This run uses the IHP SG13G2 PDK with a modified .lib file. The gates' delay, capacitance and power values were changed, so the results differ from those of the original IHP SG13G2. The other PDK files (.lef, .gds, wire RC) are unchanged.

<file path="src/rtl/regfile_stream_reader.sv">
// Burst read sequencer: walks a wrapping address range through an async regfile
// read port and presents each word as a registered valid/ready stream beat.
module regfile_stream_reader #(
  parameter int DataSize  = 32,
  parameter int DataWidth = 32
) (
  input  logic                          clk_i,
  input  logic                          rst_ni,
  input  logic                          start_i,
  input  logic [$clog2(DataSize)-1:0]   base_addr_i,
  input  logic [$clog2(DataSize):0]     len_i,
  output logic                          busy_o,
  output logic                          done_o,
  output logic [$clog2(DataSize)-1:0]   raddr_o,
  input  logic [DataWidth-1:0]          rdata_i,
  output logic [DataWidth-1:0]          out_data_o,
  output logic                          out_valid_o,
  output logic                          out_last_o,
  input  logic                          out_ready_i
);

  localparam int AddrWidth = $clog2(DataSize);
  localparam logic [AddrWidth-1:0] AddrOne = AddrWidth'(1);
  localparam logic [AddrWidth:0]   RemOne  = (AddrWidth + 1)'(1);
  localparam logic [AddrWidth:0]   RemZero = (AddrWidth + 1)'(0);

  typedef enum logic [1:0] {
    IDLE = 2'd0,
    RUN  = 2'd1,
    LAST = 2'd2
  } state_e;

  state_e                r_state;
  logic [AddrWidth-1:0]  r_addr;
  logic [AddrWidth:0]    r_rem;
  logic [DataWidth-1:0]  r_data;
  logic                  r_valid;
  logic                  r_last;
  logic                  r_done;

  state_e                w_state_nxt;
  logic [AddrWidth-1:0]  w_addr_nxt;
  logic [AddrWidth:0]    w_rem_nxt;
  logic [DataWidth-1:0]  w_data_nxt;
  logic                  w_valid_nxt;
  logic                  w_last_nxt;
  logic                  w_done_nxt;
  logic                  w_load;

  // Next-state and datapath update; the output slot refills whenever it is empty or draining.
  always_comb begin
    w_state_nxt = r_state;
    w_addr_nxt  = r_addr;
    w_rem_nxt   = r_rem;
    w_data_nxt  = r_data;
    w_valid_nxt = r_valid;
    w_last_nxt  = r_last;
    w_done_nxt  = 1'b0;
    w_load      = 1'b0;

    case (r_state)
      IDLE: begin
        if (start_i && (len_i != RemZero)) begin
          w_state_nxt = RUN;
          w_addr_nxt  = base_addr_i;
          w_rem_nxt   = len_i;
        end else if (start_i) begin
          w_done_nxt  = 1'b1;
        end else begin
          w_state_nxt = IDLE;
        end
      end

      RUN: begin
        w_load = !r_valid || out_ready_i;
        if (w_load) begin
          w_data_nxt  = rdata_i;
          w_valid_nxt = 1'b1;
          w_last_nxt  = (r_rem == RemOne);
          w_addr_nxt  = r_addr + AddrOne;
          w_rem_nxt   = r_rem - RemOne;
          // Final word captured: wait in LAST for its handshake, fetch nothing more.
          w_state_nxt = (r_rem == RemOne) ? LAST : RUN;
        end else begin
          w_state_nxt = RUN;
        end
      end

      LAST: begin
        if (r_valid && out_ready_i) begin
          w_valid_nxt = 1'b0;
          w_last_nxt  = 1'b0;
          w_done_nxt  = 1'b1;
          w_state_nxt = IDLE;
        end else begin
          w_state_nxt = LAST;
        end
      end

      default: begin
        w_state_nxt = IDLE;
        w_valid_nxt = 1'b0;
        w_last_nxt  = 1'b0;
      end
    endcase
  end

  // State and output registers.
  always_ff @(posedge clk_i or negedge rst_ni) begin
    if (!rst_ni) begin
      r_state <= IDLE;
      r_addr  <= {AddrWidth{1'b0}};
      r_rem   <= RemZero;
      r_data  <= {DataWidth{1'b0}};
      r_valid <= 1'b0;
      r_last  <= 1'b0;
      r_done  <= 1'b0;
    end else begin
      r_state <= w_state_nxt;
      r_addr  <= w_addr_nxt;
      r_rem   <= w_rem_nxt;
      r_data  <= w_data_nxt;
      r_valid <= w_valid_nxt;
      r_last  <= w_last_nxt;
      r_done  <= w_done_nxt;
    end
  end

  assign raddr_o     = r_addr;
  assign busy_o      = (r_state != IDLE);
  assign done_o      = r_done;
  assign out_data_o  = r_data;
  assign out_valid_o = r_valid;
  assign out_last_o  = r_last;

endmodule

</file>
<file path="config.mk">
export PLATFORM = ihp-sg13g2
export DESIGN_NAME = regfile_stream_reader
export DESIGN_NICKNAME = d
export VERILOG_FILES = /design/src/rtl/regfile_stream_reader.sv
export SDC_FILE = /design/constraint.sdc
export NUM_CORES = 1
export LEC_CHECK = 0
export BUFFER_PORTS_ARGS = -buffer_cell sg13g2_buf_2
export CAP_MARGIN = 20
export CORE_UTILIZATION = 40
export CTS_CLUSTER_SIZE = 8
export DETAILED_ROUTE_END_ITERATION = 16
export GPL_TIMING_DRIVEN = 0
export LIB_FILES = /design/modified/sg13g2_stdcell_typ_1p20V_25C.lib
export PLACE_DENSITY = 0.68
export SYNTH_ARGS = -nofsm -noshare
export SYNTH_HDL_FRONTEND = slang
export SYNTH_SLANG_ARGS = --single-unit
</file>
<file path="constraint.sdc">
create_clock -name clk_i -period 1.35 [get_ports clk_i]
set_input_delay 0.0675 -clock clk_i [delete_from_list [all_inputs] [get_ports clk_i]]
set_output_delay 0.0675 -clock clk_i [all_outputs]
set_load 0.03 [all_outputs]
</file>
<file path="ihp-sg13g2_excerpts/config.mk">
# Excerpt of ihp-sg13g2/config.mk
# A value set with ?= is a default, which the design's own settings replace.
export DONT_USE_CELLS += \
sg13g2_lgcp_1 \
sg13g2_sighold \
sg13g2_slgcp_1 \
sg13g2_dfrbp_2
export MIN_ROUTING_LAYER    ?= Metal2
export MAX_ROUTING_LAYER    ?= Metal5
</file>
<file path="ihp-sg13g2_excerpts/tech.lef">
# Excerpt of ihp-sg13g2/lef/sg13g2_tech.lef
LAYER Metal1
  TYPE ROUTING ;
  DIRECTION HORIZONTAL ;
  PITCH 0.42 ;
  WIDTH 0.16 ;
END Metal1
LAYER Metal2
  TYPE ROUTING ;
  DIRECTION VERTICAL ;
  PITCH 0.48 ;
  WIDTH 0.20 ;
END Metal2
LAYER Metal3
  TYPE ROUTING ;
  DIRECTION HORIZONTAL ;
  PITCH 0.42 ;
  WIDTH 0.20 ;
END Metal3
LAYER Metal4
  TYPE ROUTING ;
  DIRECTION VERTICAL ;
  PITCH 0.48 ;
  WIDTH 0.20 ;
END Metal4
LAYER Metal5
  TYPE ROUTING ;
  DIRECTION HORIZONTAL ;
  PITCH 0.42 ;
  WIDTH 0.20 ;
END Metal5
# Excerpt of ihp-sg13g2/lef/sg13g2_stdcell.lef
SITE CoreSite
  CLASS CORE ;
  SIZE 0.48 BY 3.78 ;
END CoreSite
</file>
<file path="ihp-sg13g2_excerpts/setRC.tcl">
# Excerpt of ihp-sg13g2/setRC.tcl
# Resistance in kohm and capacitance in pF, per um of wire. Final timing uses extracted values instead.
set_layer_rc -layer Metal2 -resistance 2.53519E-03 -capacitance 1.69121E-04
set_layer_rc -layer Metal3 -resistance 1.54329E-03 -capacitance 1.82832E-04
set_layer_rc -layer Metal4 -resistance 6.31424E-04 -capacitance 1.66454E-04
set_layer_rc -layer Metal5 -resistance 6.84051E-04 -capacitance 8.57431E-05
set_wire_rc -signal -resistance 2.07259E-03 -capacitance 1.73072E-04
set_wire_rc -clock -resistance 2.48603E-03 -capacitance 1.44812E-04
</file>
<file path="ihp-sg13g2_excerpts/modified/cells.lib">
/* Modified .lib (not the original IHP SG13G2 values) */
/* Excerpt of the modified library that the flow read. Cells: for some kinds of gate, the type with
   the most total area after synthesis (run 1). Some cells of the worst setup path after layout (run
   1) are included. Delay tables are given for some arcs of that path, cut to the rows and columns
   near its slews and loads. Where several tables fit an arc's edges, the slowest sets its delay;
   tables that set no delay on this path are left out. The other tables are samples, cut to their
   first index points. Other cells, attributes and tables are omitted. */
/* /design/modified/sg13g2_stdcell_typ_1p20V_25C.lib (modified) */
library (sg13g2_stdcell_typ_1p20V_25C) {
  delay_model : table_lookup;
  capacitive_load_unit (1,pf);
  leakage_power_unit : "1pW";
  time_unit : "1ns";
  voltage_unit : "1V";
  nom_voltage : 1.2;
  power_lut_template (POWER_7x7ds1) {
    variable_1 : input_transition_time;
    variable_2 : total_output_net_capacitance;
  }
  lu_table_template (TIMING_DELAY_7x7ds1) {
    variable_1 : input_net_transition;
    variable_2 : total_output_net_capacitance;
  }
  power_lut_template (passive_POWER_7x1ds1) {
    variable_1 : input_transition_time;
  }
  cell (sg13g2_a21oi_1) {
    area : 9.072;
    cell_leakage_power : 99.595;
    pin (Y) {
      direction : "output";
      function : "!((A1*A2)+B1)";
      internal_power () {
        related_pin : "B1";
        rise_power (POWER_7x7ds1) {
          index_1 ("0.0186, 0.0966");
          index_2 ("0.001, 0.0234");
          values ( \
            "0.0040568, 0.00486621", \
            "0.00394927, 0.00441602" \
          );
        }
      }
    }
    pin (A1) {
      direction : "input";
      capacitance : 0.00295364;
    }
    pin (A2) {
      direction : "input";
      capacitance : 0.0029885;
    }
    pin (B1) {
      direction : "input";
      capacitance : 0.00282072;
    }
  }
  cell (sg13g2_a22oi_1) {
    area : 10.8486;
    pin (Y) {
      direction : "output";
      function : "!((A1*A2)+(B1*B2))";
      timing () {
        related_pin : "B1";
        timing_sense : negative_unate;
        timing_type : combinational;
        when : "(A1 * !A2)";
        cell_fall (TIMING_DELAY_7x7ds1) {
          index_1 ("0.0186, 0.0966, 0.174");
          index_2 ("0.001, 0.0234");
          values ( \
            "0.0538266, 0.181557", \
            "0.0891512, 0.232592", \
            "0.110627, 0.275858" \
          );
        }
      }
    }
    pin (A1) {
      direction : "input";
      capacitance : 0.00304154;
    }
    pin (A2) {
      direction : "input";
      capacitance : 0.00303378;
    }
    pin (B1) {
      direction : "input";
      capacitance : 0.00297711;
    }
    pin (B2) {
      direction : "input";
      capacitance : 0.00295508;
    }
  }
  cell (sg13g2_and2_1) {
    area : 9.072;
    cell_leakage_power : 122.473;
    pin (X) {
      direction : "output";
      function : "(A*B)";
    }
    pin (A) {
      direction : "input";
      capacitance : 0.00363586;
    }
    pin (B) {
      direction : "input";
      capacitance : 0.00362665;
    }
  }
  cell (sg13g2_and2_2) {
    area : 10.8864;
    pin (X) {
      direction : "output";
      function : "(A*B)";
      timing () {
        related_pin : "A";
        timing_sense : positive_unate;
        timing_type : combinational;
        cell_fall (TIMING_DELAY_7x7ds1) {
          index_1 ("0.0186, 0.0966");
          index_2 ("0.001, 0.0468");
          values ( \
            "0.0697202, 0.133796", \
            "0.107872, 0.173003" \
          );
        }
      }
    }
    pin (A) {
      direction : "input";
      capacitance : 0.00363026;
    }
    pin (B) {
      direction : "input";
      capacitance : 0.0036511;
    }
  }
  cell (sg13g2_buf_1) {
    area : 7.2576;
    pin (X) {
      direction : "output";
      function : "A";
      timing () {
        related_pin : "A";
        timing_sense : positive_unate;
        timing_type : combinational;
        cell_fall (TIMING_DELAY_7x7ds1) {
          index_1 ("0.0966, 0.174");
          index_2 ("0.001, 0.0234");
          values ( \
            "0.0957391, 0.159192", \
            "0.118072, 0.18308" \
          );
        }
      }
    }
    pin (A) {
      direction : "input";
      capacitance : 0.00235393;
    }
  }
  cell (sg13g2_buf_2) {
    area : 9.072;
    cell_leakage_power : 123.451;
    pin (X) {
      direction : "output";
      function : "A";
    }
    pin (A) {
      direction : "input";
      capacitance : 0.00272403;
    }
  }
  cell (sg13g2_dfrbpq_1) {
    area : 48.9888;
    cell_leakage_power : 413.518;
    pin (Q) {
      direction : "output";
      function : "IQ";
    }
    pin (CLK) {
      direction : "input";
      capacitance : 0.00362828;
      internal_power () {
        rise_power (passive_POWER_7x1ds1) {
          index_1 ("0.0186, 0.0966, 0.174");
          values ( \
            "0.0206575, 0.0199351, 0.0199845" \
          );
        }
      }
    }
    pin (D) {
      direction : "input";
      capacitance : 0.0018597;
    }
    pin (RESET_B) {
      direction : "input";
      capacitance : 0.00666352;
    }
    ff (IQ,IQN) {
      clear : "RESET_B'";
      clocked_on : "CLK";
      next_state : "D";
    }
  }
  cell (sg13g2_dfrbpq_2) {
    area : 50.8032;
    pin (Q) {
      direction : "output";
      function : "IQ";
      timing () {
        related_pin : "CLK";
        timing_sense : non_unate;
        timing_type : rising_edge;
        cell_rise (TIMING_DELAY_7x7ds1) {
          index_1 ("0.0186, 0.0966, 0.174");
          index_2 ("0.001, 0.0468");
          values ( \
            "0.182552, 0.260777", \
            "0.223481, 0.301696", \
            "0.251479, 0.329677" \
          );
        }
      }
    }
    pin (CLK) {
      direction : "input";
      capacitance : 0.00364057;
    }
    pin (D) {
      direction : "input";
      capacitance : 0.0018645;
    }
    pin (RESET_B) {
      direction : "input";
      capacitance : 0.00672124;
    }
    ff (IQ,IQN) {
      clear : "RESET_B'";
      clocked_on : "CLK";
      next_state : "D";
    }
  }
  cell (sg13g2_inv_1) {
    area : 5.4432;
    cell_leakage_power : 50.4026;
    pin (Y) {
      direction : "output";
      function : "!(A)";
      timing () {
        related_pin : "A";
        timing_sense : negative_unate;
        timing_type : combinational;
        cell_rise (TIMING_DELAY_7x7ds1) {
          index_1 ("0.0186, 0.0966, 0.174");
          index_2 ("0.001, 0.0234, 0.039");
          values ( \
            "0.0259115, 0.10697, 0.161453", \
            "0.0501901, 0.160498, 0.217151", \
            "0.0623187, 0.202898, 0.266159" \
          );
        }
      }
    }
    pin (A) {
      direction : "input";
      capacitance : 0.00346961;
    }
  }
  cell (sg13g2_mux2_1) {
    area : 18.144;
    cell_leakage_power : 199.535;
    pin (X) {
      direction : "output";
      function : "(!S*A0)+(S*A1)";
      timing () {
        related_pin : "A0";
        timing_sense : positive_unate;
        timing_type : combinational;
        cell_rise (TIMING_DELAY_7x7ds1) {
          index_1 ("0.0186, 0.0966, 0.174");
          index_2 ("0.001, 0.0234, 0.039");
          values ( \
            "0.0878716, 0.166418, 0.21579", \
            "0.127371, 0.206288, 0.255768", \
            "0.154251, 0.234161, 0.283799" \
          );
        }
      }
      internal_power () {
        related_pin : "S";
        rise_power (POWER_7x7ds1) {
          index_1 ("0.0186, 0.0966");
          index_2 ("0.001, 0.0234, 0.039");
          values ( \
            "0.016429, 0.0171178, 0.0171676", \
            "0.0162636, 0.0169176, 0.0170233" \
          );
        }
      }
    }
    pin (A0) {
      direction : "input";
      capacitance : 0.00383716;
    }
    pin (A1) {
      direction : "input";
      capacitance : 0.00398076;
    }
    pin (S) {
      direction : "input";
      capacitance : 0.00696943;
    }
  }
  cell (sg13g2_nand2b_2) {
    area : 14.5152;
    pin (Y) {
      direction : "output";
      function : "!(!A_N*B)";
      timing () {
        related_pin : "B";
        timing_sense : negative_unate;
        timing_type : combinational;
        cell_fall (TIMING_DELAY_7x7ds1) {
          index_1 ("0.0186, 0.0966");
          index_2 ("0.001, 0.0468, 0.078");
          values ( \
            "0.0406948, 0.191062, 0.289811", \
            "0.0718516, 0.252156, 0.352019" \
          );
        }
      }
    }
    pin (A_N) {
      direction : "input";
      capacitance : 0.00299156;
    }
    pin (B) {
      direction : "input";
      capacitance : 0.0076373;
    }
  }
  cell (sg13g2_nand3_1) {
    area : 9.072;
    cell_leakage_power : 64.5168;
    pin (Y) {
      direction : "output";
      function : "!(A*B*C)";
    }
    pin (A) {
      direction : "input";
      capacitance : 0.00391649;
    }
    pin (B) {
      direction : "input";
      capacitance : 0.00409291;
    }
    pin (C) {
      direction : "input";
      capacitance : 0.00405167;
    }
  }
  cell (sg13g2_nor2_1) {
    area : 7.2576;
    cell_leakage_power : 61.3634;
    pin (Y) {
      direction : "output";
      function : "!(A+B)";
      timing () {
        related_pin : "A";
        timing_sense : negative_unate;
        timing_type : combinational;
        cell_rise (TIMING_DELAY_7x7ds1) {
          index_1 ("0.0186, 0.0966");
          index_2 ("0.001, 0.0234, 0.039");
          values ( \
            "0.0377531, 0.155625, 0.236426", \
            "0.0590495, 0.183636, 0.264709" \
          );
        }
      }
    }
    pin (A) {
      direction : "input";
      capacitance : 0.00416573;
    }
    pin (B) {
      direction : "input";
      capacitance : 0.00399911;
    }
  }
  cell (sg13g2_o21ai_1) {
    area : 9.072;
    cell_leakage_power : 92.4472;
    pin (Y) {
      direction : "output";
      function : "!((A1+A2)*B1)";
      timing () {
        related_pin : "B1";
        timing_sense : negative_unate;
        timing_type : combinational;
        when : "(!A1 * A2)";
        cell_rise (TIMING_DELAY_7x7ds1) {
          index_1 ("0.0966, 0.174, 0.3294");
          index_2 ("0.001, 0.0234, 0.039");
          values ( \
            "0.0414934, 0.122222, 0.166565", \
            "0.0518852, 0.152263, 0.200238", \
            "0.0666134, 0.200508, 0.258904" \
          );
        }
      }
    }
    pin (A1) {
      direction : "input";
      capacitance : 0.00320297;
    }
    pin (A2) {
      direction : "input";
      capacitance : 0.00317357;
    }
    pin (B1) {
      direction : "input";
      capacitance : 0.00304915;
    }
  }
  cell (sg13g2_or4_1) {
    area : 14.5152;
    cell_leakage_power : 85.6352;
    pin (X) {
      direction : "output";
      function : "(A+B+C+D)";
      timing () {
        related_pin : "A";
        timing_sense : positive_unate;
        timing_type : combinational;
        cell_rise (TIMING_DELAY_7x7ds1) {
          index_1 ("0.0186, 0.0966, 0.174");
          index_2 ("0.001, 0.0234");
          values ( \
            "0.097272, 0.197555", \
            "0.159307, 0.25937", \
            "0.202175, 0.304016" \
          );
        }
      }
    }
    pin (A) {
      direction : "input";
      capacitance : 0.00251021;
    }
    pin (B) {
      direction : "input";
      capacitance : 0.00242224;
    }
    pin (C) {
      direction : "input";
      capacitance : 0.00239046;
    }
    pin (D) {
      direction : "input";
      capacitance : 0.00231082;
    }
  }
}
</file>
# results with the modified .lib
**The excerpt's cells in the synthesized netlist (run 1)**

Instances and area:

| cell | count | area of all instances (sq um) |
|---|---|---|
| dfrbpq_1 | 48 | 2,351.5 |
| mux2_1 | 32 | 580.6 |
| a21oi_1 | 12 | 108.9 |
| o21ai_1 | 11 | 99.8 |
| nor2_1 | 12 | 87.1 |
| nand3_1 | 9 | 81.6 |
| a22oi_1 | 5 | 54.2 |
| and2_1 | 5 | 45.4 |
| inv_1 | 8 | 43.5 |
| buf_2 | 3 | 27.2 |
| nand2b_2 | 1 | 14.5 |
| or4_1 | 1 | 14.5 |
| buf_1 | 1 | 7.3 |
| other types (12) | 31 | 313.9 |
| all cells | 179 | 3,830.0 |

**Slew, load and delay along the final worst setup path (run 1)**

Extracted parasitics: loads include the wires, and delays are computed at the effective capacitance, not at the whole load.

- Path kind: register -> register
- Clock arrival at the launching flip-flop: 0.2637 ns

Arc by arc:

| cell | arc | edges | wire delay to the input (ns) | input slew (ns) | fanout | load (pF) | arc delay (ns) |
|---|---|---|---|---|---|---|---|
| dfrbpq_2 | CLK to Q | rise to rise | 0.0000 | 0.0523 | 6 | 0.0338 | 0.2561 |
| nand2b_2 | B to Y | rise to fall | 0.0004 | 0.0864 | 3 | 0.0152 | 0.1223 |
| buf_1 | A to X | fall to fall | 0.0002 | 0.0972 | 2 | 0.0083 | 0.1164 |
| and2_2 | A to X | fall to fall | 0.0001 | 0.0408 | 4 | 0.0301 | 0.1214 |
| a21oi_2 | B1 to Y | fall to rise | 0.0002 | 0.0606 | 4 | 0.0200 | 0.1547 |
| buf_1 | A to X | rise to rise | 0.0002 | 0.1631 | 2 | 0.0092 | 0.1404 |
| buf_1 | A to X | rise to rise | 0.0001 | 0.0561 | 1 | 0.0091 | 0.1002 |
| a22oi_1 | B1 to Y | rise to fall | 0.0001 | 0.0520 | 1 | 0.0042 | 0.0884 |
| o21ai_1 | B1 to Y | fall to rise | 0.0000 | 0.0972 | 1 | 0.0029 | 0.0486 |

- Arrival time: 1.4137 ns
- Data required time: 1.4867 ns
- Slack: 0.0730 ns

# results with the modified .lib
==> key figures, run 1 <==
Outcome
  • Status: finished, final reports clean

Worst setup path
  • R2r setup slk: 0.07 ns
  • Nature of the critical path endpoint: flip-flop
  • Reg-to-Reg Start: out_valid_o$_DFFE_PN0P_
  • CP arrival: 1.41 ns
  • Reg2reg path depth: 8
  • Worst Setup Path Type: flip-flop to flip-flop
  • CP required: 1.49 ns
  • Startpoint Class: flip-flop
  • Crit-path max FO: 6
  • Reg2reg end: raddr_o[2]$_DFFE_PN0P_

Clock network
  • CTS max path bufs: 2
  • CTS HTree Levels: 3
  • CTS Sinks: 48
  • Root Buffer: buf_4
  • Inserted Clock Buffers: 9
  • CTS tree: done
  • CTS clock-pin slew for the worst setup and hold paths: 0.06 ns
  • Skew-Pair Late Insertion Delay: 0.27 ns

GRT
  • Pin count of the biggest net entering global routing: 9
  • Total grt overflow: 0
  • All-Layer GR Usage: 0.0673
  • Antenna violations before repair: 0
  • Vias in the first global route: 1,852
  • First-pass GRT wire length: 12,900 µm

Synth
  • Synth Net Count: 226
  • Number of synthesized register bits: 48
  • Mapped Avg Cell Area: 21.4 µm²
  • Cells after Synth: 179
  • Unique cell type count in the Yosys netlist: 25
  • Mapped Area: 0.00383 mm²
  • Register area share after synthesis: 0.614
  • Synth warnings: 1

Routing
  • Residual DRC: 0
  • First drt pass iteration count: 4
  • Total wire length: 8690 µm
  • Vias per cell: 5.56
  • Vias: 1,767
  • Drt wl/cell: 27.3 µm
  • Iteration-0 DRC Markers: 97
  • Post-DRT Antenna Nets: 0

Place
  • Setup WS pre-CTS: -0.523 ns
  • Gpl congestion: 0.519
  • Port bufs: 87
  • DP Wirelength: 6670 µm

Pwr
  • Power Total: 6270 µW
  • Sw Share: 0.172
  • Internal power: 5190 µW
  • Static Leak: 0.198 µW
  • Pwr/cell area: 1190 mW/mm²
  • Combinational fraction of design power: 0.190
  • Seq pwr share: 0.708
  • Clk pwr share: 0.102
  • Worst IR drop on VDD: 9.07 mV
  • Switching power: 1080 µW

Final layout
  • FILL cells: 504
  • Area Growth Syn to Fin: 38.0%
  • Nets: 367
  • Antenna Cells: 0
  • Share of cells above drive strength 1: 0.368

Floorplan
  • Die Y: 133 µm
  • Tapcell Cnt: 0
  • Die width: 133 µm
  • Starting Density: 0.416
  • Core area: 0.00921 mm²
  • Overall die area: 0.0177 mm²
  • I/O pin total: 88
  • Row cnt: 25

STA
  • Max-fanout violation count: 0
  • Fmax: 783 MHz
  • Final worst-path cycle share: 0.946
  • Final WS setup: 0.0730 ns
  • Slew @ Worst Pin: 0.312 ns
  • Final min period: 1.28 ns
  • Slew Viols, Final: 0
  • Finish-stage setup viols: 0
  • Final hold vios: 0
  • Final clock skew: 0.00617 ns
  • Relative slew slack: 0.876

Hold path
  • Hold endpoint: out_data_o[13]$_DFFE_PN0P_
  • Min-Delay Path Depth: 2
  • Class of the worst hold path: input port to flip-flop
  • Min-delay src: rdata_i[13]

Flow run
  • Total of max-cap violations: 0
==> per-stage QoR <==
stage,utilization,setup TNS [ns],hold slack (ns),cells,cell area (µm²)
6_report,0.574,0,0.0200,318,5290
5_1_grt,0.574,-0.00802,0.00124,318,5290
4_1_cts,0.545,0,0.000764,303,5020
3_5_place_dp,0.513,-14.74,0.290,281,4730
3_3_place_gp,0.502,-0.634,0.287,266,4620
2_1_floorplan,-,0,0.173,179,3830
==> layer usage <==
| layer | share of wire | vias to the layer above | wire length, µm | track usage |
|---|---|---|---|---|
| Metal1 | - | 960 | - | - |
| Metal2 | 0.53 | 788 | 4630 | 0.169 |
| Metal3 | 0.46 | 19 | 3960 | 0.107 |
| Metal4 | 0.011 | 0 | 99 | 0 |
| Metal5 | 0 | - | 0 | 0 |
==> power by group through the flow <==
stage,combinational (µW),sequential [µW],clock [µW]
after floorplan,544,4660,0
after global placement,1090,4480,0
after detailed placement,1120,4490,0
after CTS,1170,4430,652
after global routing,1270,4470,701
final,1190,4440,637
==> cells by family after synthesis <==
group / synth area share
buf+inv: 0.0242
compound gates: 0.0876
flops: 0.614
simple gates: 0.123
mux: 0.152
==> synthesized netlist by cell type, drive strengths merged <==
| cell | instances | area (µm²) |
|---|---|---|
| dfrbpq | 48 | 2350 |
| mux2 | 32 | 581 |
| a21oi | 13 | 123 |
| nand2 | 12 | 90.7 |
| nor2 | 12 | 87.1 |
| o21ai | 11 | 99.8 |
| nand3 | 9 | 81.6 |
| inv | 8 | 43.5 |
| a22oi | 5 | 54.2 |
| and2 | 5 | 45.4 |
| buf | 5 | 49.0 |
| a221oi | 4 | 58.1 |
| nor2b | 3 | 30.8 |
| nor3 | 3 | 27.2 |
| nor4 | 3 | 32.7 |
| and3 | 2 | 25.4 |
| nand2b | 2 | 23.6 |
| nand4 | 1 | 10.9 |
| or4 | 1 | 14.5 |
==> worst max-delay path, stage by stage (launching register included) <==
cell	delay, ns
dfrbpq_2	0.26
nand2b_2	0.12
buf_1	0.12
and2_2	0.12
a21oi_2	0.15
buf_1	0.14
buf_1	0.10
a22oi_1	0.09
o21ai_1	0.05
==> cell usage in the layout (no fill, tap or decap), drive strengths merged <==
cell | synthesis | routed
o21ai | 11 | 11
a22oi | 5 | 5
a221oi | 4 | 4
dfrbpq | 48 | 48
a21oi | 13 | 13
nor3 | 3 | 3
and3 | 2 | 2
inv | 8 | 8
and2 | 5 | 5
nand2b | 2 | 2
nor4 | 3 | 3
nor2 | 12 | 12
nand2 | 12 | 12
dlygate4sd3 | 0 | 14
nor2b | 3 | 3
buf | 5 | 130
mux2 | 32 | 32
nand4 | 1 | 1
nand3 | 9 | 9
or4 | 1 | 1
==> how the worst max path moves through the flow <==
stage / from / cells after the start / to / slack, ns
detailed placement: r_state[1]$_DFFE_PN0P_ / 8 / out_data_o[17]$_DFFE_PN0P_ / -0.52
floorplan: out_valid_o$_DFFE_PN0P_ / 4 / out_data_o[10]$_DFFE_PN0P_ / 0.02
CTS: r_state[1]$_DFFE_PN0P_ / 8 / out_data_o[17]$_DFFE_PN0P_ / 0.006
global placement: r_state[1]$_DFFE_PN0P_ / 6 / r_rem[3]$_DFFE_PN0P_ / -0.09
global route: out_valid_o$_DFFE_PN0P_ / 8 / raddr_o[2]$_DFFE_PN0P_ / -0.008
finish: out_valid_o$_DFFE_PN0P_ / 8 / raddr_o[2]$_DFFE_PN0P_ / 0.07
==> sequential cells by signal, indices dropped and copies added, names as in the netlist <==
register,flops
raddr_o,5
r_state,2
out_valid_o,1
out_data_o,32
r_rem,6
done_o,1
out_last_o,1
==> repair_timing <==
action,in CTS,in global routing
setup buffers,12,3
setup endpoints to repair,43,33
hold buffers,1,13
resized for setup,14,6
endpoints found under the hold margin,1,13
pin swaps,5,5
==> cell type report <==
| cell class | count | area (µm²) | area share |
|---|---|---|---|
| plain buffers | 4 | 34.5 | 0.00652 |
| repair buffers | 131 | 1320 | 0.250 |
| flip-flops and latches | 48 | 2360 | 0.446 |
| multi-input cells | 118 | 1400 | 0.265 |
| inverters | 8 | 43.5 | 0.00824 |
| clock buffers | 9 | 131 | 0.0247 |
Note: power is estimated with default switching activity, not from simulation.
==> run 2, diff against run 1 <==
Settings changed: ABC_AREA from default to 1, PLACE_DENSITY 0.68 to 0.66, TNS_END_PERCENT from default to 5.
# results with the modified .lib
==> run 2 against run 1 <==
  * Final cell count grew 14%
  * Hold slack is essentially flat
  * First-iteration DRC count grew 31%
  * Global-route usage shrank 0.37 points
  * Synthesized cell count grew 22%
  * Area after synthesis grew 8.0%
  * Critical path type unchanged
  * Combinational power grew to 3.2 times the previous value
  * Total power grew 61%
  * Count of clock-buffer cells in the layout is the same
  * Final area grew 9.5%
==> key figures, run 2 <==
Routing
  • First drt pass iteration count: 4
  • Vias: 1,938
  • Iteration-0 DRC Markers: 127
  • Vias per cell: 5.32
  • Total wire length: 8980 µm
  • Residual DRC: 0
  • Drt wl/cell: 24.7 µm
  • WL Metal3: 4280 µm
  • Post-DRT Antenna Nets: 0
  • Wire length on Metal2: 4650 µm
  • WL Metal4: 44 µm

Worst setup path
  • CP required: 1.49 ns
  • Worst Setup Path Type: flip-flop to flip-flop
  • Critical-path cell list: inv_4 > nor2_2 > inv_4 > buf_8 > nor2_2 > buf_16 > inv_8 > o21ai_1 > buf_8 > buf_16 > buf_16 > nand2_2 > o21ai_1
  • CP arrival: 1.47 ns
  • Delay of the slowest critical-path stage: 0.23 ns
  • Crit-path max FO: 8
  • Startpoint Class: flip-flop
  • Slowest stage cell on the critical path: dfrbpq_2
  • Most used cell, CP: buf_16
  • Nature of the critical path endpoint: flip-flop

Final layout
  • FILL cells: 518
  • Max reg flops: 32
  • Most frequent cells in the layout: buf_2 (87), dfrbpq_1 (46), mux2_1 (32)
  • Commonest non-fill, non-tap cell in the layout: buf_2
  • Area occupied by multi-input gates: 0.00143 mm²
  • Storage cell area: 0.00236 mm²
  • Fin cells: 364
  • Antenna Cells: 0
  • Post-route cell area: 0.00579 mm²
  • Nets: 413
  • Area Growth Syn to Fin: 39.9%
  • Share of cells above drive strength 1: 0.332

Clock network
  • Skew-Pair Late Insertion Delay: 0.27 ns
  • Inserted Clock Buffers: 9
  • CTS Sinks: 48
  • Root Buffer: buf_4
  • CTS max path bufs: 2
  • CTS HTree Levels: 3
  • CTS tree: done
  • CTS clock-pin slew for the worst setup and hold paths: 0.06 ns

Synth
  • Synth warnings: 1
  • Share of the synthesized area in the top cell type: 0.568
  • Number of synthesized register bits: 48
  • Cells after Synth: 219
  • Synth Net Count: 266
  • Unique cell type count in the Yosys netlist: 23
  • Commonest cells post-synth: dfrbpq_1 (48), mux2_1 (32), nor2_1 (32), inv_1 (30), o21ai_1 (29)
  • Mapped Area: 0.00414 mm²
  • Register area share after synthesis: 0.568
  • Cell with the most instances after synthesis: dfrbpq_1
  • Cell taking the most area after synthesis: dfrbpq_1
  • Mapped Avg Cell Area: 18.9 µm²
  • Top cells by area, synth: dfrbpq_1 (57%), mux2_1 (14%), o21ai_1 (6.4%)
  • Primary FF master, synth: dfrbpq_1

GRT
  • All-Layer GR Usage: 0.0636
  • Vias in the first global route: 1,995
  • First-pass GRT wire length: 13,000 µm
  • Pin count of the biggest net entering global routing: 9
  • Antenna violations before repair: 0
  • Total grt overflow: 0

STA
  • Final clock skew: 0.00639 ns
  • Final worst-path cycle share: 0.989
  • Finish-stage setup viols: 0
  • Final hold vios: 0
  • Setup repair after global routing missed its margin: true
  • Max-fanout violation count: 0
  • Final min period: 1.34 ns
  • Slew @ Worst Pin: 0.355 ns
  • Fmax: 749 MHz
  • Relative slew slack: 0.859
  • Slew Viols, Final: 0

Pwr
  • Pwr/cell area: 1750 mW/mm²
  • Static Leak: 0.217 µW
  • Worst IR drop on VDD: 15.2 mV
  • Power Total: 10,100 µW

Floorplan
  • Overall die area: 0.0187 mm²
  • Core area: 0.00995 mm²
  • Row cnt: 26
  • Die width: 137 µm
  • Tapcell Cnt: 0
  • Starting Density: 0.416
  • Die Y: 137 µm
  • I/O pin total: 88

Place
  • DP Wirelength: 6680 µm
  • Dpl cell area: 0.00503 mm²
  • Gpl congestion: 0.506
  • Dpl cells: 320
  • Port bufs: 87

Hold path
  • Class of the worst hold path: input port to flip-flop

Flow run
  • Total of max-cap violations: 0

Outcome
  • Status: finished, final reports clean
[run 2: cell types whose count changed after synthesis, moves of 3 or more]
cell / change
inv_1: +22
nor2_1: +20
o21ai_1: +18
a21oi_1: -12
nand3_1: -8
a22oi_1: -5
and2_1: -5
nor3_1: +5
a221oi_1: -4
buf_8: +4
buf_2: -3
[run 2: logic make-up (layout without fill, tap and decap cells)]
kind of cell    count (synthesis)  in the layout  share of synthesized area
xor+xnor                        2              2                    0.00702
buf+inv                        41            186                     0.0873
simple gates                   66             66                      0.130
compound gates                 30             30                     0.0667
flops                          48             48                      0.568
mux                            32             32                      0.140
[run 2: repair_timing]
action,in CTS,in global routing
pin swaps,1,4
endpoints found under the hold margin,1,22
setup endpoints to repair,44,29
resized for setup,23,5
hold buffers,1,22
setup buffers,6,7
[run 2: through the flow]
step / utilization / TNS, ns / worst slack [ns] / hold slack [ns]
2_1_floorplan: - / 0 / 0.125 / 0.173
3_3_place_gp: 0.495 / -0.000570 / -0.000570 / 0.285
3_5_place_dp: 0.505 / -27.07 / -0.809 / 0.286
4_1_cts: 0.540 / -0.00920 / -0.00473 / 0.00301
5_1_grt: 0.581 / -0.238 / -0.0492 / 0.00174
6_report: 0.581 / 0 / 0.0150 / 0.0196
[run 2: path summary, 6_finish.rpt]
kind                                        start                         end  depth (start not counted)  slack, ns
max                        r_state[0]$_DFFE_PN0P_        r_rem[2]$_DFFE_PN0P_                         13       0.01
min                                   rdata_i[28]  out_data_o[28]$_DFFE_PN0P_                          2       0.02
max reg2reg                r_state[0]$_DFFE_PN0P_        r_rem[2]$_DFFE_PN0P_                         13       0.01
min reg2reg                raddr_o[2]$_DFFE_PN0P_      raddr_o[2]$_DFFE_PN0P_                          2       0.35
max in group asynchronous                  rst_ni  out_data_o[14]$_DFFE_PN0P_                          4       0.38
min in group asynchronous                  rst_ni      raddr_o[3]$_DFFE_PN0P_                          2       0.24
[run 2: area by class of cell]
class / count / area share
Timing Repair Buffer: 137 / 0.262
Inverter: 34 / 0.0370
Sequential cell: 48 / 0.407
Multi-Input combinational cell: 130 / 0.247
Buffer: 6 / 0.0238
Clock buffer: 9 / 0.0226
[run 2: worst max-delay path, delay by kind of cell (launching register included)]
| kind | cells | cell delay (ns) |
|---|---|---|
| flip-flops | 1 | 0.23 |
| buffers and inverters | 8 | 0.64 |
| AO/OA/AOI/OAI | 2 | 0.09 |
| AND/OR/NAND/NOR | 3 | 0.25 |
[run 2: power by group]
part	internal (µW)	switching (µW)
Clock	293	350
Combinational	2110	1720
Sequential	5340	288
Total	7750	2360
[run 2: metal layers]
layer	vias to the layer above	GRT usage	share of wire
Metal5	-	0	0
Metal2	883	0.153	0.52
Metal3	15	0.107	0.48
Metal1	1040	-	-
Metal4	0	0	0.0049
==> run 3, diff against run 2 <==
Settings changed: MAX_ROUTING_LAYER from default to Metal4, SLEW_MARGIN from default to 20.
# results with the modified .lib
==> run 3 against run 2 <==
  * Die area is the same
  * Clock skew shrank 0.00064 ns
  * Combinational power is essentially flat
  * First-iteration DRC count shrank 11%
  * Fmax shrank 0.12%
  * Register-to-register slack is essentially flat
  * Global-route usage grew 2.5 points
  * Sequential share of layout area is essentially flat
  * Count of clock-buffer cells in the layout is the same
  * Final area is essentially flat
  * Largest power group unchanged
  * Highest routed layer unchanged
==> key figures, run 3 (synthesized netlist as in run 2, its figures left out) <==
Routing
  • Wire length on Metal2: 4590 µm
  • Post-DRT Antenna Nets: 0
  • Vias per cell: 5.38
  • Drt wl/cell: 24.7 µm
  • Total wire length: 9000 µm
  • First drt pass iteration count: 4
  • Iteration-0 DRC Markers: 113
  • Residual DRC: 0
  • Top sig layer: Metal4
  • WL Metal4: 125 µm
  • WL Metal3: 4290 µm
  • Vias: 1,959

GRT
  • Vias in the first global route: 2,015
  • First-pass GRT wire length: 13,100 µm
  • Antenna violations before repair: 0
  • All-Layer GR Usage: 0.0885
  • Pin count of the biggest net entering global routing: 9
  • Total grt overflow: 0

STA
  • Max-fanout violation count: 0
  • Finish-stage setup viols: 0
  • Slew Viols, Final: 0
  • Final worst-path cycle share: 0.990
  • Final clock skew: 0.00576 ns
  • Fmax: 748 MHz
  • Slew @ Worst Pin: 0.358 ns
  • Final min period: 1.34 ns
  • Setup repair after global routing missed its margin: true
  • Final hold vios: 0
  • Relative slew slack: 0.857

Floorplan
  • Overall die area: 0.0187 mm²
  • Die width: 137 µm
  • Die Y: 137 µm
  • Starting Density: 0.416
  • Core area: 0.00995 mm²
  • Row cnt: 26
  • I/O pin total: 88
  • Tapcell Cnt: 0

Hold path
  • Min-delay src: rdata_i[28]
  • Class of the worst hold path: input port to flip-flop

Worst setup path
  • Crit-path max FO: 8
  • Nature of the critical path endpoint: flip-flop
  • Reg-to-Reg Start: r_state[0]$_DFFE_PN0P_
  • Worst Setup Path Type: flip-flop to flip-flop
  • Startpoint Class: flip-flop
  • CP required: 1.49 ns
  • CP arrival: 1.47 ns
  • CP startpoint: r_state[0]$_DFFE_PN0P_

Final layout
  • Most frequent cells in the layout: buf_2 (87), dfrbpq_1 (46), mux2_1 (32)
  • FILL cells: 517
  • Max reg flops: 32
  • Area Growth Syn to Fin: 40.0%
  • Share of cells above drive strength 1: 0.335
  • Fin util: 0.582
  • Antenna Cells: 0
  • Commonest non-fill, non-tap cell in the layout: buf_2
  • Nets: 413

Flow run
  • Total of max-cap violations: 0

Clock network
  • CTS max path bufs: 2
  • CTS Sinks: 48
  • CTS HTree Levels: 3
  • CTS clock-pin slew for the worst setup and hold paths: 0.06 ns
  • Root Buffer: buf_4
  • Skew-Pair Late Insertion Delay: 0.27 ns
  • CTS tree: done
  • Inserted Clock Buffers: 9

Pwr
  • Combinational fraction of design power: 0.379
  • Switching power: 2360 µW
  • Pwr/cell area: 1750 mW/mm²
  • Internal power: 7750 µW
  • Power Total: 10,100 µW
  • Worst IR drop on VDD: 15.2 mV
  • Sw Share: 0.234
  • Static Leak: 0.217 µW
  • Seq pwr share: 0.557
  • Clk pwr share: 0.064

Place
  • Port bufs: 87
  • DP Wirelength: 6680 µm
  • Gpl congestion: 0.629

Outcome
  • Status: finished, final reports clean
run 3: final cells by class:
class | instances | area (µm²) | area share
repair buffers | 137 | 1520 | 0.262
multi-input cells | 130 | 1430 | 0.247
flip-flops and latches | 48 | 2360 | 0.407
plain buffers | 6 | 138 | 0.0238
inverters | 34 | 216 | 0.0373
clock buffers | 9 | 131 | 0.0226
run 3: critical path, cell delays in order, from the launching register on:
cell,delay [ns]
dfrbpq_2,0.23
inv_4,0.04
nor2_2,0.11
inv_4,0.06
buf_8,0.09
nor2_2,0.10
buf_16,0.12
inv_8,0.03
o21ai_1,0.05
buf_8,0.13
buf_16,0.08
buf_16,0.08
nand2_2,0.05
o21ai_1,0.04
run 3: power by group through the flow:
stage,registers (µW),clock network (µW),logic [µW]
2_1_floorplan,6170,0,1960
3_3_place_gp,5660,0,3310
3_5_place_dp,5680,0,3390
4_1_cts,5630,654,3740
5_1_grt,5700,714,4070
6_report,5630,643,3840
run 3: metrics by stage:
step / instance area [µm²] / cells / hold slack (ns) / TNS, ns / setup slack [ns]
5_1_grt: 5790 / 364 / 0.00174 / -0.254 / -0.0497
3_3_place_gp: 4930 / 306 / 0.285 / -0.000570 / -0.000570
6_report: 5790 / 364 / 0.0216 / 0 / 0.0133
2_1_floorplan: 4140 / 219 / 0.173 / 0 / 0.125
3_5_place_dp: 5030 / 320 / 0.286 / -27.07 / -0.809
4_1_cts: 5370 / 336 / 0.00301 / -0.00920 / -0.00473
run 3: path summary, 6_finish.rpt:
path	end	slack, ns	cells after the start
min in group asynchronous	raddr_o[3]$_DFFE_PN0P_	0.24	2
setup reg to reg	r_rem[2]$_DFFE_PN0P_	0.01	13
hold reg to reg	raddr_o[2]$_DFFE_PN0P_	0.35	2
max in group asynchronous	out_data_o[14]$_DFFE_PN0P_	0.37	4
hold / removal	out_data_o[28]$_DFFE_PN0P_	0.02	2
setup / recovery	r_rem[2]$_DFFE_PN0P_	0.01	13
run 3: timing repair:
| item | 4_1_cts | 5_1_grt |
|---|---|---|
| setup buffers | 6 | 7 |
| endpoints found under the hold margin | 1 | 22 |
| gates resized for setup | 23 | 6 |
| setup endpoints to repair | 44 | 29 |
| pin swaps | 1 | 4 |
| hold buffers | 1 | 22 |
run 3: metal layers:
metal   track usage  up-vias
Metal1            -     1044
Metal2        0.154      889
Metal3        0.106       26
Metal4            0        0
Metal5            -        -
